===== src/rtl/multi_cycle_controller_pkg.sv =====
// Shared definitions for the multi-cycle RV32 controller: opcodes, FSM state
// encodings, ALU select encodings and the bundled control word.
package riscv_mc_pkg;

    // Width of the opcode field, instruction[OPC_W-1:0]
    localparam int unsigned OPC_W = 7;

    // Supported RV32 major opcodes
    localparam logic [OPC_W-1:0] OPC_R     = 7'd51;
    localparam logic [OPC_W-1:0] OPC_LOAD  = 7'd3;
    localparam logic [OPC_W-1:0] OPC_STORE = 7'd35;
    localparam logic [OPC_W-1:0] OPC_BEQ   = 7'd99;

    // FSM states; encodings 10-15 are unused and recover to S_FETCH
    typedef enum logic [3:0] {
        S_FETCH    = 4'd0,
        S_DECODE   = 4'd1,
        S_MEM_ADDR = 4'd2,
        S_MEM_RD   = 4'd3,
        S_LOAD_WB  = 4'd4,
        S_MEM_WR   = 4'd5,
        S_R_EXEC   = 4'd6,
        S_R_WB     = 4'd7,
        S_BRANCH   = 4'd8,
        S_TRAP     = 4'd9
    } state_e;

    // ALU operation select seen by the ALU control block
    typedef enum logic [1:0] {
        ALU_ADD   = 2'b00,
        ALU_SUB   = 2'b01,
        ALU_FUNCT = 2'b10
    } alu_op_e;

    // ALU B-operand select
    typedef enum logic [1:0] {
        SRC_B_RS2  = 2'b00,
        SRC_B_FOUR = 2'b01,
        SRC_B_IMM  = 2'b10
    } alu_src_b_e;

    // Every datapath control driven by the controller in one cycle
    typedef struct packed {
        logic       pc_write;
        logic       ir_write;
        logic       i_or_d;
        logic       mem_read;
        logic       mem_write;
        logic       reg_write;
        logic       mem_to_reg;
        logic       alu_src_a;
        alu_src_b_e alu_src_b;
        alu_op_e    alu_op;
        logic       pc_source;
    } ctrl_t;

    // True for opcodes that go through the address-calculation state
    function automatic logic is_mem_opcode(input logic [OPC_W-1:0] opcode);
        return (opcode == OPC_LOAD) || (opcode == OPC_STORE);
    endfunction

endpackage


===== src/rtl/multi_cycle_controller_if.sv =====
// Controller <-> datapath bundle. The controller uses the master view (reads
// IR/zero/mem_ready, drives controls); the datapath uses the slave view.
interface multi_cycle_controller_if #(
    parameter int unsigned INSTRUCTION_LEN = 32,
    parameter int unsigned COUNT_W         = 32
);
    logic [INSTRUCTION_LEN-1:0] instruction;
    logic                       zero;
    logic                       mem_ready;

    logic                       pc_write;
    logic                       ir_write;
    logic                       i_or_d;
    logic                       mem_read;
    logic                       mem_write;
    logic                       reg_write;
    logic                       mem_to_reg;
    logic                       alu_src_a;
    logic [1:0]                 alu_src_b;
    logic [1:0]                 alu_op;
    logic                       pc_source;
    logic                       illegal;
    logic [3:0]                 state;
    logic [COUNT_W-1:0]         instr_retired;

    modport master (
        input  instruction, zero, mem_ready,
        output pc_write, ir_write, i_or_d, mem_read, mem_write, reg_write,
               mem_to_reg, alu_src_a, alu_src_b, alu_op, pc_source,
               illegal, state, instr_retired
    );

    modport slave (
        output instruction, zero, mem_ready,
        input  pc_write, ir_write, i_or_d, mem_read, mem_write, reg_write,
               mem_to_reg, alu_src_a, alu_src_b, alu_op, pc_source,
               illegal, state, instr_retired
    );
endinterface


===== src/rtl/multi_cycle_controller_output_decode.sv =====
// Combinational control decode: maps the registered FSM state (gated by
// mem_ready, zero and reset) onto the datapath control word.
module mc_output_decode
    import riscv_mc_pkg::*;
(
    input  state_e state,
    input  logic   mem_ready,
    input  logic   zero,
    input  logic   reset,
    output ctrl_t  ctrl
);

    // Moore decode per state; reset forces every enable and select low
    always_comb begin
        ctrl = '0;
        if (reset) begin
            ctrl = '0;
        end else begin
            case (state)
                S_FETCH: begin
                    // IR and PC only load in the cycle memory actually returns
                    ctrl.mem_read  = 1'b1;
                    ctrl.i_or_d    = 1'b0;
                    ctrl.alu_src_a = 1'b0;
                    ctrl.alu_src_b = SRC_B_FOUR;
                    ctrl.alu_op    = ALU_ADD;
                    ctrl.ir_write  = mem_ready;
                    ctrl.pc_write  = mem_ready;
                end
                S_DECODE: begin
                    // Speculative branch target PC+imm lands in ALUOut
                    ctrl.alu_src_a = 1'b0;
                    ctrl.alu_src_b = SRC_B_IMM;
                    ctrl.alu_op    = ALU_ADD;
                end
                S_MEM_ADDR: begin
                    ctrl.alu_src_a = 1'b1;
                    ctrl.alu_src_b = SRC_B_IMM;
                    ctrl.alu_op    = ALU_ADD;
                end
                S_MEM_RD: begin
                    // Held for the whole stall so the strobe never breaks
                    ctrl.mem_read = 1'b1;
                    ctrl.i_or_d   = 1'b1;
                end
                S_LOAD_WB: begin
                    ctrl.reg_write  = 1'b1;
                    ctrl.mem_to_reg = 1'b1;
                end
                S_MEM_WR: begin
                    ctrl.mem_write = 1'b1;
                    ctrl.i_or_d    = 1'b1;
                end
                S_R_EXEC: begin
                    ctrl.alu_src_a = 1'b1;
                    ctrl.alu_src_b = SRC_B_RS2;
                    ctrl.alu_op    = ALU_FUNCT;
                end
                S_R_WB: begin
                    ctrl.reg_write  = 1'b1;
                    ctrl.mem_to_reg = 1'b0;
                end
                S_BRANCH: begin
                    // Compare rs1-rs2; take ALUOut target only when equal
                    ctrl.alu_src_a = 1'b1;
                    ctrl.alu_src_b = SRC_B_RS2;
                    ctrl.alu_op    = ALU_SUB;
                    ctrl.pc_source = 1'b1;
                    ctrl.pc_write  = zero;
                end
                S_TRAP: begin
                    ctrl = '0;
                end
                default: begin
                    ctrl = '0;
                end
            endcase
        end
    end

endmodule


===== src/rtl/multi_cycle_controller.sv =====
// Multi-cycle RV32 sequencing controller (R-type, LW, SW, BEQ). Holds the
// state register, next-state logic, sticky illegal flag and retire counter;
// control outputs come from mc_output_decode.
module multi_cycle_controller
    import riscv_mc_pkg::*;
#(
    parameter int unsigned INSTRUCTION_LEN = 32,
    parameter int unsigned OPCODE_W        = OPC_W,
    parameter int unsigned COUNT_W         = 32
) (
    input  logic                     clk,
    input  logic                     reset,
    multi_cycle_controller_if.master bus
);

    localparam logic [COUNT_W-1:0] RETIRE_INC = {{(COUNT_W-1){1'b0}}, 1'b1};

    state_e               state_r;
    logic                 illegal_r;
    logic [COUNT_W-1:0]   retired_r;
    logic [OPCODE_W-1:0]  opcode_s;
    ctrl_t                ctrl_s;

    assign opcode_s = bus.instruction[OPCODE_W-1:0];

    // FSM: state transitions, sticky illegal flag and retire count
    always_ff @(posedge clk) begin
        if (reset) begin
            state_r   <= S_FETCH;
            illegal_r <= 1'b0;
            retired_r <= '0;
        end else begin
            case (state_r)
                S_FETCH: begin
                    if (bus.mem_ready) begin
                        state_r <= S_DECODE;
                    end else begin
                        state_r <= S_FETCH;
                    end
                end
                S_DECODE: begin
                    if (is_mem_opcode(opcode_s)) begin
                        state_r <= S_MEM_ADDR;
                    end else if (opcode_s == OPC_R) begin
                        state_r <= S_R_EXEC;
                    end else if (opcode_s == OPC_BEQ) begin
                        state_r <= S_BRANCH;
                    end else begin
                        state_r   <= S_TRAP;
                        illegal_r <= 1'b1;
                    end
                end
                S_MEM_ADDR: begin
                    // IR is stable, so only LOAD/STORE can be seen here
                    if (opcode_s == OPC_LOAD) begin
                        state_r <= S_MEM_RD;
                    end else if (opcode_s == OPC_STORE) begin
                        state_r <= S_MEM_WR;
                    end else begin
                        state_r   <= S_TRAP;
                        illegal_r <= 1'b1;
                    end
                end
                S_MEM_RD: begin
                    if (bus.mem_ready) begin
                        state_r <= S_LOAD_WB;
                    end else begin
                        state_r <= S_MEM_RD;
                    end
                end
                S_LOAD_WB: begin
                    state_r   <= S_FETCH;
                    retired_r <= retired_r + RETIRE_INC;
                end
                S_MEM_WR: begin
                    if (bus.mem_ready) begin
                        state_r   <= S_FETCH;
                        retired_r <= retired_r + RETIRE_INC;
                    end else begin
                        state_r <= S_MEM_WR;
                    end
                end
                S_R_EXEC: begin
                    state_r <= S_R_WB;
                end
                S_R_WB: begin
                    state_r   <= S_FETCH;
                    retired_r <= retired_r + RETIRE_INC;
                end
                S_BRANCH: begin
                    state_r   <= S_FETCH;
                    retired_r <= retired_r + RETIRE_INC;
                end
                S_TRAP: begin
                    state_r <= S_TRAP;
                end
                default: begin
                    // Corrupted encoding: recover; entering FETCH counts
                    state_r   <= S_FETCH;
                    retired_r <= retired_r + RETIRE_INC;
                end
            endcase
        end
    end

    mc_output_decode u_output_decode (
        .state     (state_r),
        .mem_ready (bus.mem_ready),
        .zero      (bus.zero),
        .reset     (reset),
        .ctrl      (ctrl_s)
    );

    assign bus.pc_write      = ctrl_s.pc_write;
    assign bus.ir_write      = ctrl_s.ir_write;
    assign bus.i_or_d        = ctrl_s.i_or_d;
    assign bus.mem_read      = ctrl_s.mem_read;
    assign bus.mem_write     = ctrl_s.mem_write;
    assign bus.reg_write     = ctrl_s.reg_write;
    assign bus.mem_to_reg    = ctrl_s.mem_to_reg;
    assign bus.alu_src_a     = ctrl_s.alu_src_a;
    assign bus.alu_src_b     = ctrl_s.alu_src_b;
    assign bus.alu_op        = ctrl_s.alu_op;
    assign bus.pc_source     = ctrl_s.pc_source;
    assign bus.illegal       = illegal_r;
    assign bus.state         = state_r;
    assign bus.instr_retired = retired_r;

endmodule


===== src/flat_wrapper.sv =====
// flat-port wrapper written by rule: the top's interface ports become plain ports
module multi_cycle_controller_flat import riscv_mc_pkg::*;
#(
    parameter int unsigned INSTRUCTION_LEN = 32,
    parameter int unsigned OPCODE_W        = OPC_W,
    parameter int unsigned COUNT_W         = 32
)
  (clk, reset, bus_instruction, bus_zero, bus_mem_ready, bus_pc_write, bus_ir_write, bus_i_or_d, bus_mem_read, bus_mem_write, bus_reg_write, bus_mem_to_reg, bus_alu_src_a, bus_alu_src_b, bus_alu_op, bus_pc_source, bus_illegal, bus_state, bus_instr_retired);
  multi_cycle_controller_if #(.INSTRUCTION_LEN(INSTRUCTION_LEN), .COUNT_W(COUNT_W)) bus_i ();
  input  logic clk;
  input  logic reset;
  input wire logic [$bits(bus_i.instruction)-1:0] bus_instruction;
  input wire logic [$bits(bus_i.zero)-1:0] bus_zero;
  input wire logic [$bits(bus_i.mem_ready)-1:0] bus_mem_ready;
  output wire logic [$bits(bus_i.pc_write)-1:0] bus_pc_write;
  output wire logic [$bits(bus_i.ir_write)-1:0] bus_ir_write;
  output wire logic [$bits(bus_i.i_or_d)-1:0] bus_i_or_d;
  output wire logic [$bits(bus_i.mem_read)-1:0] bus_mem_read;
  output wire logic [$bits(bus_i.mem_write)-1:0] bus_mem_write;
  output wire logic [$bits(bus_i.reg_write)-1:0] bus_reg_write;
  output wire logic [$bits(bus_i.mem_to_reg)-1:0] bus_mem_to_reg;
  output wire logic [$bits(bus_i.alu_src_a)-1:0] bus_alu_src_a;
  output wire logic [$bits(bus_i.alu_src_b)-1:0] bus_alu_src_b;
  output wire logic [$bits(bus_i.alu_op)-1:0] bus_alu_op;
  output wire logic [$bits(bus_i.pc_source)-1:0] bus_pc_source;
  output wire logic [$bits(bus_i.illegal)-1:0] bus_illegal;
  output wire logic [$bits(bus_i.state)-1:0] bus_state;
  output wire logic [$bits(bus_i.instr_retired)-1:0] bus_instr_retired;
  assign bus_i.instruction = bus_instruction;
  assign bus_i.zero = bus_zero;
  assign bus_i.mem_ready = bus_mem_ready;
  assign bus_pc_write = bus_i.pc_write;
  assign bus_ir_write = bus_i.ir_write;
  assign bus_i_or_d = bus_i.i_or_d;
  assign bus_mem_read = bus_i.mem_read;
  assign bus_mem_write = bus_i.mem_write;
  assign bus_reg_write = bus_i.reg_write;
  assign bus_mem_to_reg = bus_i.mem_to_reg;
  assign bus_alu_src_a = bus_i.alu_src_a;
  assign bus_alu_src_b = bus_i.alu_src_b;
  assign bus_alu_op = bus_i.alu_op;
  assign bus_pc_source = bus_i.pc_source;
  assign bus_illegal = bus_i.illegal;
  assign bus_state = bus_i.state;
  assign bus_instr_retired = bus_i.instr_retired;
  multi_cycle_controller #(.INSTRUCTION_LEN(INSTRUCTION_LEN), .OPCODE_W(OPCODE_W), .COUNT_W(COUNT_W)) u_core (.clk(clk), .reset(reset), .bus(bus_i));
endmodule

===== config.mk =====
export PLATFORM = ihp-sg13g2
export DESIGN_NAME = multi_cycle_controller_flat
export DESIGN_NICKNAME = d
export VERILOG_FILES = /design/src/rtl/multi_cycle_controller_pkg.sv /design/src/rtl/multi_cycle_controller_if.sv /design/src/rtl/multi_cycle_controller_output_decode.sv /design/src/rtl/multi_cycle_controller.sv /design/src/flat_wrapper.sv
export SDC_FILE = /design/constraint.sdc
export NUM_CORES = 1
export LEC_CHECK = 0
export BUFFER_PORTS_ARGS = -buffer_cell sg13g2_buf_2
export CORE_UTILIZATION = 46
export DETAILED_ROUTE_END_ITERATION = 8
export PLACE_DENSITY = 0.73
export SETUP_SLACK_MARGIN = 0.5
export SLEW_MARGIN = 20
export SYNTH_ARGS = -nofsm -noshare
export SYNTH_HDL_FRONTEND = slang
export SYNTH_HIERARCHICAL = 1
export SYNTH_SLANG_ARGS = --single-unit

===== constraint.sdc =====
create_clock -name clk -period 1.6 [get_ports clk]
set_input_delay 0.16 -clock clk [delete_from_list [all_inputs] [get_ports clk]]
set_output_delay 0.16 -clock clk [all_outputs]
set_load 0.02 [all_outputs]

==> results of run 1 <==
[area by class of cell]
cell class | count | area [um2]
clock inverters | 3 | 16.3
inverters | 15 | 81.6
clock buffers | 12 | 152
fillers | 412 | 2710
multi-input cells | 214 | 2410
tie cells | 37 | 269
repair buffers | 145 | 1530
flip-flops and latches | 37 | 1850
[power by group through the flow]
stage               clock, mW  sequential, mW  combinational [mW]
floorplan                   0            1.30              0.0805
global placement            0            1.29               0.138
detailed placement          0            1.29               0.141
CTS                     0.473            1.27               0.193
global route            0.510            1.27               0.246
finish                  0.464            1.27               0.229
[metal layers]
metal	track usage [%]	wire length (um)
Metal5	0	0
Metal4	0	224
Metal3	10.3	3790
Metal2	21.3	6110
[flip-flops by register name (all words and copies together), names as in the netlist]
register	cells
u_core/bus.instr_retired	32
u_core/bus.state	4
u_core/bus.illegal	1
[critical path, delay by kind of cell (launching register included)]
kind                   cells  cell delay (ps)
AND/OR/NAND/NOR            4              730
flip-flops                 1              190
AO/OA/AOI/OAI              1              100
buffers and inverters      1              110
[timing repair]
action / CTS / global route
endpoints found under the hold margin: 0 / 0
resized for setup: 69 / 27
pin swaps: 24 / 19
hold buffers: 0 / 0
endpoints found under the setup margin: 40 / 45
setup buffers: 45 / 16
[synth_stat cells (all sizes together) (4+ instances only)]
cell type,number
dfrbpq,37
a21oi,28
o21ai,28
nor2,25
buf,16
inv,15
nand2,15
or3,15
nand3,12
nand4,12
xnor2,12
nor3,11
nor4,11
and2,10
nor2b,9
nand2b,7
and4,6
mux2,4
nand3b,4
[stage by stage]
step           hold slack [ps]  total power, mW  util [%]  instance area (um2)
3_5_place_dp               302             1.43      56.5                 5100
4_1_cts                    145             1.94      66.5                 6000
6_report                   147             1.96      69.9                 6310
5_1_grt                    150             2.03      69.9                 6310
2_1_floorplan              278             1.38         -                 4670
3_3_place_gp               280             1.42      56.5                 5100
[cell families (layout without fill, tap and decap cells)]
family / Yosys count / count (layout) / share of synthesized area [%]
XOR/XNOR: 13 / 13 / 4.44
buffers and inverters: 31 / 175 / 6.49
multiplexers: 4 / 4 / 1.71
other: 1 / 37 / 0.171
AO/OA/AOI/OAI: 58 / 58 / 12.5
flip-flops: 37 / 37 / 42.6
AND/OR/NAND/NOR: 139 / 139 / 32.1
[path summary, 6_finish.rpt]
path,start,to,slack [ps]
max,u_core/bus.instr_retired[8]$_SDFFE_PP0P_,u_core/bus.instr_retired[23]$_SDFFE_PP0P_,350
min,bus_instruction[5],u_core/bus.state[2]$_SDFF_PP0_,150
max reg2reg,u_core/bus.instr_retired[8]$_SDFFE_PP0P_,u_core/bus.instr_retired[23]$_SDFFE_PP0P_,350
min reg2reg,u_core/bus.illegal$_SDFFE_PP0P_,u_core/bus.illegal$_SDFFE_PP0P_,310
==> key figures, run 1 <==
Finish
  – Fraction of layout cells with a size suffix above 1: 35.0%
  – Antenna fix cells: 0
  – Final net count: 495
  – Layout Cells excl Fill: 463
  – Most frequent cells in the layout: 64 x buf_2, 63 x buf_1, 37 x tiehi
  – Commonest non-fill, non-tap cell in the layout: buf_2
  – Synth-to-layout area growth: 48.5%

Worst setup path
  – Slowest CP cell: and4_2
  – CP max stage delay: 200 ps
  – CP Capture Type: flip-flop
  – Crit path launch type: flip-flop
  – CP required: 1710 ps
  – Crit Path Class: reg2reg
  – Reg2reg path depth: 6
  – Worst path cell trace: and4_2 -> buf_1 -> nand4_1 -> nor4_2 -> nand4_1 -> a21oi_1
  – CP Max Fanout: 3
  – Crit path arrival time: 1360 ps
  – Most frequent cell on the critical path: nand4_1

Die
  – IO Pins: 86
  – Die ar.: 17,200 um2
  – Core area: 9030 um2
  – Starting density of the core: 47.1%
  – N_taps: 0
  – Chip Height: 131 um
  – DIE WIDTH: 131 um
  – Rows: 25

STA
  – Fmax: 800 MHz
  – Worst-Margin Slew: 232 ps
  – Final setup fails: 0
  – Rel. slew slack: 90.7%
  – Setup TNS: 0 ps
  – Tcrit/Tclk final: 78.1%
  – Max-slew violations: 0
  – Max-fanout violation count: 0
  – RSZ-0062 raised after global routing: true
  – Final hold violations: 0
  – Clock Skews: 7.20 ps
  – Final WS setup: 350 ps
  – Minimum clock period: 1250 ps

Power
  – Pwr Density: 311 nW/um2
  – Internal power: 1.60 mW
  – Pleak: 215 nW
  – Combinational fraction of design power: 11.6%
  – Sequential power share: 64.7%
  – Switching Fraction: 18.4%
  – Peak supply drop: 3.14 mV
  – Clk network pwr share: 23.6%
  – Net load switching power: 0.362 mW

Clocking
  – Clock sinks: 37
  – Clock Tree Root: buf_4
  – CTS tree: built
  – Max Root-Sink Buffers: 2
  – Clock latency on the worst-skew pair: 230 ps
  – Clock transition at the registers of the reported paths: 50 ps
  – Num CTS Buffers: 9
  – Htree depth: 3

Place
  – Pre-CTS WS: 212 ps
  – Placed Cells: 387
  – HPWL Detailed: 6310 um
  – Placer Congestion: 0.506
  – Port bufs: 60

Global routing
  – Total grt overflow: 0
  – First-pass GRT wire length: 14,900 um
  – Largest net degree at the start of global routing: 9
  – Vias in the first global route: 2,384
  – GRT Total Usage: 7.51%
  – Initial antenna violation count: 0

Logic synthesis
  – Cells after synthesis: 283
  – Yosys cell types: 32
  – Top-area cell type share of the netlist area: 42.6%
  – Synth Area per Inst: 15.0 um2
  – Yosys synthesis warning count: 5
  – Synth Cell Area: 4250 um2
  – Top cells by area, synth: dfrbpq_1 43%, a21oi_1 6.0%, o21ai_1 6.0%
  – Synth Flop Type: dfrbpq_1
  – #FFs+latches synth: 37
  – Leading area contributor after synthesis: dfrbpq_1
  – Post-synthesis sequential area ratio: 42.6%

Drt
  – Final WL: 10,100 um
  – DRT Pass-1 Iters: 4
  – Detail Route Antenna Nets: 0
  – Vias per cell: 5.44
  – Avg WL per Cell: 21.9 um
  – Drc violations: 0
  – Drt first-iter violations: 208
  – Vias: 2,519

Run status
  – Result of the run: finished, final reports clean

Min path
  – WHS Path Cells: 3
  – Hold Crit Class: in2reg

Run
  – Max Cap Viol: 0
(Power assumes the default switching activity.)
==> run 2, diff against run 1 <==
--- a/config.mk
+++ b/config.mk
@@ -5,10 +5,11 @@
 export SDC_FILE = /design/constraint.sdc
 export NUM_CORES = 1
 export LEC_CHECK = 0
+export ABC_AREA = 1
 export BUFFER_PORTS_ARGS = -buffer_cell sg13g2_buf_2
 export CORE_UTILIZATION = 46
 export DETAILED_ROUTE_END_ITERATION = 8
-export PLACE_DENSITY = 0.73
+export PLACE_DENSITY = 0.75
 export SETUP_SLACK_MARGIN = 0.5
 export SLEW_MARGIN = 20
 export SYNTH_ARGS = -nofsm -noshare
==> constraint.sdc (replaced) <==
create_clock -name clk -period 1.17 [get_ports clk]
set_input_delay 0.117 -clock clk [delete_from_list [all_inputs] [get_ports clk]]
set_output_delay 0.117 -clock clk [all_outputs]
set_load 0.02 [all_outputs]
==> run 2 against run 1 <==
Compared with the run above: the flow now stops in global routing; area after synthesis is 9.6% lower; synthesized cell count is 0.35% lower.
==> key figures, run 2 <==
Die
  – Rows: 23
  – Starting density of the core: 48.7%
  – Chip Height: 126 um
  – IO Pins: 86
  – DIE WIDTH: 126 um

Logic synthesis
  – Commonest cells post-synth: 51 x inv_1, 43 x nor2_1, 37 x dfrbpq_1
  – #FFs+latches synth: 37
  – Yosys cell types: 27
  – Yosys synthesis warning count: 5
  – Cells after synthesis: 282
  – Synth Cell Area: 3840 um2
  – Top cells by area, synth: dfrbpq_1 47%, nor2_1 8.1%, inv_1 7.2%
  – Synth Area per Inst: 13.6 um2
  – Top-area cell type share of the netlist area: 47.1%
  – Synth Flop Type: dfrbpq_1
  – Count leader, synth: inv_1
  – Post-synthesis sequential area ratio: 47.1%
  – Leading area contributor after synthesis: dfrbpq_1

Run status
  – Error msg: [ERROR DPL-0038] Utilization greater than 100%, impossible to legalize
  – Result of the run: stopped before the end
  – Stage reached: global routing

Place
  – Port bufs: 60
  – Placer Congestion: 0.473
  – HPWL Detailed: 7070 um

STA
  – WEP type: sequential cell input
  – Worst setup endpoint GRT: u_core/bus.instr_retired[13]$_SDFFE_PP0P_/D

Clocking
  – Num CTS Buffers: 9
  – Cts hold-fix bufs: 0
  – Htree depth: 3
  – Clock Tree Root: buf_4
  – Max Root-Sink Buffers: 2
  – Clock sinks: 37

Global routing
  – Largest net degree at the start of global routing: 9
[run 2: cell count changes after synthesis, sizes merged, moves of 6 or more]
cell	previous run	this run
a21oi	28	12
and2	10	1
and4	6	0
buf	16	5
inv	15	56
nand2	15	42
nand2b	7	1
nand3	12	5
nor2	25	52
nor3	11	36
o21ai	28	6
or3	15	0
xnor2	12	0
[run 2: cell families after synthesis]
| family | synth area share, % |
|---|---|
| compound gates | 4.53 |
| buf+inv | 9.34 |
| flops | 47.1 |
| other cells | 0.189 |
| simple gates | 38.8 |
[run 2: timing repair]
| action | in CTS |
|---|---|
| endpoints found under the setup margin | 82 |
| resized for setup | 155 |
| setup buffers | 88 |
| pin swaps | 41 |
[run 2: metrics by stage]
step	worst slack (ps)	area [um2]	std cells
4_1_cts	-365	7320	568
3_3_place_gp	-355	5380	464
2_1_floorplan	-387	4200	318
3_5_place_dp	-411	5380	464
==> run 3, diff against run 2 <==
--- a/config.mk
+++ b/config.mk
@@ -7,10 +7,9 @@
 export LEC_CHECK = 0
 export ABC_AREA = 1
 export BUFFER_PORTS_ARGS = -buffer_cell sg13g2_buf_2
-export CORE_UTILIZATION = 46
+export CORE_UTILIZATION = 31
 export DETAILED_ROUTE_END_ITERATION = 8
-export PLACE_DENSITY = 0.75
-export SETUP_SLACK_MARGIN = 0.5
+export PLACE_DENSITY_LB_ADDON = 0.15
 export SLEW_MARGIN = 20
 export SYNTH_ARGS = -nofsm -noshare
 export SYNTH_HDL_FRONTEND = slang
==> run 3 against run 2 <==
Compared with the run above: the flow now finishes, with violations (setup timing); area after synthesis did not move; synthesized cell count unchanged.
==> key figures, run 3 <==
Power
  – Internal power: 2.18 mW
  – Combinational fraction of design power: 10.7%
  – Net load switching power: 0.480 mW
  – Pwr Density: 435 nW/um2
  – Clk network pwr share: 24.1%
  – Pleak: 400 nW
  – Peak supply drop: 4.98 mV
  – Switching Fraction: 18.0%
  – Sequential power share: 65.2%

Run status
  – Result of the run: finished, violations left
  – Failing checks: setup timing

Drt
  – Vias per cell: 4.62
  – Avg WL per Cell: 17.7 um
  – Detail Route Antenna Nets: 0
  – Drt first-iter violations: 88
  – Drc violations: 0
  – Vias: 2,321
  – DRT Pass-1 Iters: 6
  – Final WL: 8890 um

Place
  – HPWL Detailed: 6890 um
  – Placed Cells: 462
  – Placer Congestion: 0.476
  – Port bufs: 60

STA
  – Rel. slew slack: 88.9%
  – Final WS setup: -370 ps
  – Worst-Margin Slew: 277 ps
  – RSZ-0062 raised after global routing: true
  – Final hold violations: 0
  – Clock Skews: 5.78 ps
  – Fmax: 649 MHz
  – Max-fanout violation count: 0
  – Minimum clock period: 1540 ps
  – Max-slew violations: 0
  – Final setup fails: 35
  – Tcrit/Tclk final: 132%
  – Setup TNS: -6780 ps

Die
  – Chip Height: 146 um
  – Starting density of the core: 31.6%
  – DIE WIDTH: 146 um
  – Core area: 12,200 um2
  – Die ar.: 21,400 um2
  – N_taps: 0
  – IO Pins: 86
  – Rows: 29

Worst setup path
  – Worst path cell trace: inv_4 -> nand3_1 -> buf_1 -> nand2_2 -> buf_2 -> nor2_2 -> inv_2 -> nor4_2 -> nand2_2 -> inv_2 -> nand2_2 -> nor2_2 -> nand2_2 -> nor2b_2 -> nand2_2 -> inv_2 -> o21ai_1 -> a21oi_1
  – CP Max Fanout: 3
  – CP max stage delay: 210 ps
  – Slowest CP cell: dfrbpq_2
  – Crit path launch type: flip-flop
  – Crit path arrival time: 1640 ps
  – CP Capture Type: flip-flop
  – CP required: 1270 ps
  – Most frequent cell on the critical path: nand2_2
  – Crit Path Class: reg2reg

Logic synthesis
  – #FFs+latches synth: 37
  – Xor and xnor area share after synthesis: 0%
  – Mux share of post-synthesis cell area: 0%
  – Area fraction in compound gates after synthesis: 4.53%
  – Commonest cells post-synth: 51 x inv_1, 43 x nor2_1, 37 x dfrbpq_1
  – Largest family of logic cells by synthesized area: simple AND/OR/NAND/NOR gates
  – Synth Flop Type: dfrbpq_1
  – Simple-gate share of the synthesized area: 38.8%
  – Post-synthesis sequential area ratio: 47.1%
  – Top-area cell type share of the netlist area: 47.1%
  – Cells after synthesis: 282
  – Synth Area per Inst: 13.6 um2
  – Yosys synthesis warning count: 5
  – Count leader, synth: inv_1
  – Synth Cell Area: 3840 um2
  – Yosys cell types: 27
  – Leading area contributor after synthesis: dfrbpq_1
  – Top cells by area, synth: dfrbpq_1 47%, nor2_1 8.1%, inv_1 7.2%

Finish
  – Most frequent cells in the layout: 90 x buf_1, 75 x buf_2, 44 x inv_1
  – Largest register FFs: 32
  – Layout Cells excl Fill: 502
  – Antenna fix cells: 0
  – Synth-to-layout area growth: 59.4%
  – Commonest non-fill, non-tap cell in the layout: buf_1
  – Fillers: 771
  – Final net count: 533
  – Fraction of layout cells with a size suffix above 1: 38.6%

Global routing
  – Initial antenna violation count: 0
  – Total grt overflow: 0
  – GRT Total Usage: 5.70%
  – Vias in the first global route: 2,334
  – First-pass GRT wire length: 13,900 um
  – Largest net degree at the start of global routing: 9

Min path
  – Hold Crit Class: in2reg

Clocking
  – CTS tree: built
  – Htree depth: 3
  – Clock transition at the registers of the reported paths: 40 ps
  – Cts hold-fix bufs: 0
  – Clock Tree Root: buf_4
  – Num CTS Buffers: 9
  – Clock latency on the worst-skew pair: 230 ps
  – Max Root-Sink Buffers: 2
  – Clock sinks: 37

Run
  – Max Cap Viol: 0
-- run 3: power groups by stage --
stage | logic [mW] | registers (mW) | clock network [mW]
after floorplan | 0.113 | 1.77 | 0
after global placement | 0.212 | 1.76 | 0
after detailed placement | 0.213 | 1.76 | 0
after CTS | 0.224 | 1.74 | 0.682
after global routing | 0.317 | 1.73 | 0.740
final | 0.286 | 1.74 | 0.642
-- run 3: through the flow --
step           util (%)  setup WS, ps  power, mW  instance area, um2  hold WS, ps
3_5_place_dp       43.6          -425       1.97                5310          289
4_1_cts            47.8          -393       2.64                5810          101
3_3_place_gp       43.6          -384       1.97                5310          277
2_1_floorplan         -          -387       1.89                4130          229
6_report           50.4          -370       2.67                6130          116
5_1_grt            50.4          -519       2.79                6130          102
-- run 3: what timing repair did --
item                       in CTS  in global routing
pin swaps                      18                 22
setup buffers                  67                 17
setup endpoints to repair      26                 44
resized for setup              26                 67
cloned                          0                  0
-- run 3: layout make-up --
class                           count  area (um2)  area share [%]
Clock inverter                      3        16.3           0.266
Sequential cell                    37        1820            29.7
Clock buffer                       13         160            2.61
Timing Repair Buffer              173        1590            25.9
Multi-Input combinational cell    183        1930            31.4
Tie cell                           37         269            4.38
Inverter                           56         350            5.71
-- run 3: worst paths after layout --
check / from / endpoint / slack, ps / cells after the start
worst max-delay path: u_core/bus.state[3]$_SDFF_PP0_ / u_core/bus.instr_retired[31]$_SDFFE_PP0P_ / -370 / 18
worst max register to register: u_core/bus.state[3]$_SDFF_PP0_ / u_core/bus.instr_retired[31]$_SDFFE_PP0P_ / -370 / 18
worst min register to register: u_core/bus.instr_retired[31]$_SDFFE_PP0P_ / u_core/bus.instr_retired[31]$_SDFFE_PP0P_ / 300 / 1
worst min-delay path: bus_instruction[5] / u_core/bus.state[2]$_SDFF_PP0_ / 120 / 3
-- run 3: kinds of logic after synthesis --
| logic type | Yosys count |
|---|---|
| other | 1 |
| AO/OA/AOI/OAI | 19 |
| AND/OR/NAND/NOR | 164 |
| flip-flops | 37 |
| buffers and inverters | 61 |
-- run 3: worst max-delay path, delay by kind of cell, from the launching register on --
family / cells / cell delay (ps)
simple gates: 10 / 750
buf+inv: 6 / 330
flops: 1 / 210
compound gates: 2 / 120
-- run 3: layer usage --
metal   vias up  global-route usage, %  wire length (um)
Metal1     1335                      -                 -
Metal4        0                  0.151               175
Metal2      952                   14.6              5000
Metal3       34                   8.77              3720
Metal5        -                      0                 0
==> run 4, diff against run 3 <==
--- a/config.mk
+++ b/config.mk
@@ -5,7 +5,6 @@
 export SDC_FILE = /design/constraint.sdc
 export NUM_CORES = 1
 export LEC_CHECK = 0
-export ABC_AREA = 1
 export BUFFER_PORTS_ARGS = -buffer_cell sg13g2_buf_2
 export CORE_UTILIZATION = 31
 export DETAILED_ROUTE_END_ITERATION = 8
==> run 4 against run 3 <==
Compared with the run above: clock power decreased by 0.6%; first-iteration DRC count increased by 42%; total power decreased by 2.0%; count of clock-buffer cells in the layout unchanged; clock skew increased by 4.9 ps; sequential share of layout area increased by 0.98 points; sequential power about the same; highest routed layer unchanged; core utilization decreased by 5.2 points; hold slack got worse by 24 ps; largest power group unchanged; critical path depth decreased by 13; the run still ends with setup timing unresolved; die area increased by 8.0%; maximum frequency increased by 27%.
==> key figures, run 4 (synthesized netlist as in run 1, its figures left out) <==
Run status
  – Result of the run: finished, violations left
  – Failing checks: setup timing

Worst setup path
  – CP Capture Type: flip-flop
  – Worst path cell trace: and4_2 -> and4_2 -> and2_1 -> and4_1 -> mux2_1
  – CP max stage delay: 240 ps
  – CP required: 1280 ps
  – Slowest CP cell: and4_2
  – Crit path arrival time: 1320 ps
  – Crit path buf inv count: 0
  – Most frequent cell on the critical path: and4_2
  – Crit Path Class: reg2reg
  – CP top delay family: simple AND/OR/NAND/NOR gates
  – Crit path launch type: flip-flop
  – CP Max Fanout: 4

Clocking
  – Num CTS Buffers: 9
  – Cts hold-fix bufs: 0
  – Max Root-Sink Buffers: 2
  – Clock Tree Root: buf_4
  – Clock latency on the worst-skew pair: 230 ps
  – CTS tree: built
  – Htree depth: 3
  – Clock transition at the registers of the reported paths: 40 ps
  – Clock sinks: 37

Die
  – IO Pins: 86
  – Chip Height: 152 um
  – Die ar.: 23,100 um2
  – Core area: 13,200 um2
  – DIE WIDTH: 152 um
  – Rows: 30
  – N_taps: 0
  – Starting density of the core: 32.1%

STA
  – Final WS setup: -46.9 ps
  – Worst-Margin Slew: 236 ps
  – Setup TNS: -220 ps
  – Final hold violations: 0
  – Final setup fails: 9
  – Minimum clock period: 1220 ps
  – RSZ-0062 raised after global routing: true
  – Rel. slew slack: 90.6%
  – Tcrit/Tclk final: 104%
  – Max-fanout violation count: 0
  – Max-slew violations: 0
  – Fmax: 822 MHz
  – Clock Skews: 10.6 ps

Drt
  – Vias per cell: 5.25
  – Drc violations: 0
  – Detail Route Antenna Nets: 0
  – Drt first-iter violations: 125
  – Final WL: 9480 um
  – DRT Pass-1 Iters: 4
  – Vias: 2,403
  – Avg WL per Cell: 20.7 um

Power
  – Pwr Density: 437 nW/um2
  – Pleak: 471 nW
  – Peak supply drop: 6.37 mV

Finish
  – Fraction of layout cells with a size suffix above 1: 28.8%
  – Largest register FFs: 32
  – Fillers: 865
  – Commonest non-fill, non-tap cell in the layout: buf_2
  – Synth-to-layout area growth: 40.8%
  – Antenna fix cells: 0
  – Design Area, Final: 5990 um2
  – Final net count: 489
  – Most frequent cells in the layout: 67 x buf_2, 62 x buf_1, 37 x tiehi

Place
  – Placer Congestion: 0.481
  – Port bufs: 60
  – HPWL Detailed: 7490 um
  – Post-DP Area: 5440 um2

Global routing
  – Total grt overflow: 0
  – Vias in the first global route: 2,411
  – First-pass GRT wire length: 15,100 um
  – GRT Total Usage: 5.58%
  – Initial antenna violation count: 0
  – Largest net degree at the start of global routing: 9

Min path
  – Hold Crit Class: in2reg

Run
  – Max Cap Viol: 0
run 4: routing by layer:
layer	wire length [um]	global-route usage, %	vias to the layer above
Metal1	-	-	1339
Metal2	5520	14.7	1038
Metal3	3820	8.28	26
Metal4	141	0.137	0
Metal5	0	0	-
run 4: per-stage QoR:
| step | util [%] | power, mW | hold slack (ps) | instances | setup WS [ps] |
|---|---|---|---|---|---|
| detailed placement | 41.1 | 1.96 | 292 | 431 | -92.7 |
| global placement | 41.1 | 1.96 | 285 | 431 | -62.2 |
| finish | 45.3 | 2.61 | 92.4 | 458 | -46.9 |
| CTS | 43.0 | 2.62 | 94.4 | 451 | -37.9 |
| floorplan | - | 1.88 | 235 | 319 | -127 |
| global route | 45.3 | 2.73 | 93.0 | 458 | -144 |
run 4: repair_timing:
action	4_1_cts	5_1_grt
gates resized for setup	11	36
setup buffers	4	7
pin swaps	7	19
endpoints found under the setup margin	24	41
endpoints found under the hold margin	0	0
run 4: final timing paths:
kind	from	endpoint	slack, ps	depth (start not counted)
max reg2reg	u_core/bus.instr_retired[6]$_SDFFE_PP0P_	u_core/bus.instr_retired[28]$_SDFFE_PP0P_	-50	5
max	u_core/bus.instr_retired[6]$_SDFFE_PP0P_	u_core/bus.instr_retired[28]$_SDFFE_PP0P_	-50	5
min	reset	u_core/bus.illegal$_SDFFE_PP0P_	90	2
min reg2reg	u_core/bus.illegal$_SDFFE_PP0P_	u_core/bus.illegal$_SDFFE_PP0P_	300	2
run 4: area by class of cell:
type	count	area (um2)	area share, %
multi-input cells	214	2310	38.6
flip-flops and latches	37	1840	30.7
repair buffers	139	1310	21.9
tie cells	37	269	4.49
clock buffers	13	160	2.67
inverters	15	81.6	1.36
clock inverters	3	16.3	0.273
run 4: report_power, final:
group	switching, mW	total [mW]	internal [mW]
clock	0.310	0.638	0.328
combinational	0.144	0.243	0.0991
sequential	0.00564	1.73	1.73
total	0.459	2.61	2.15
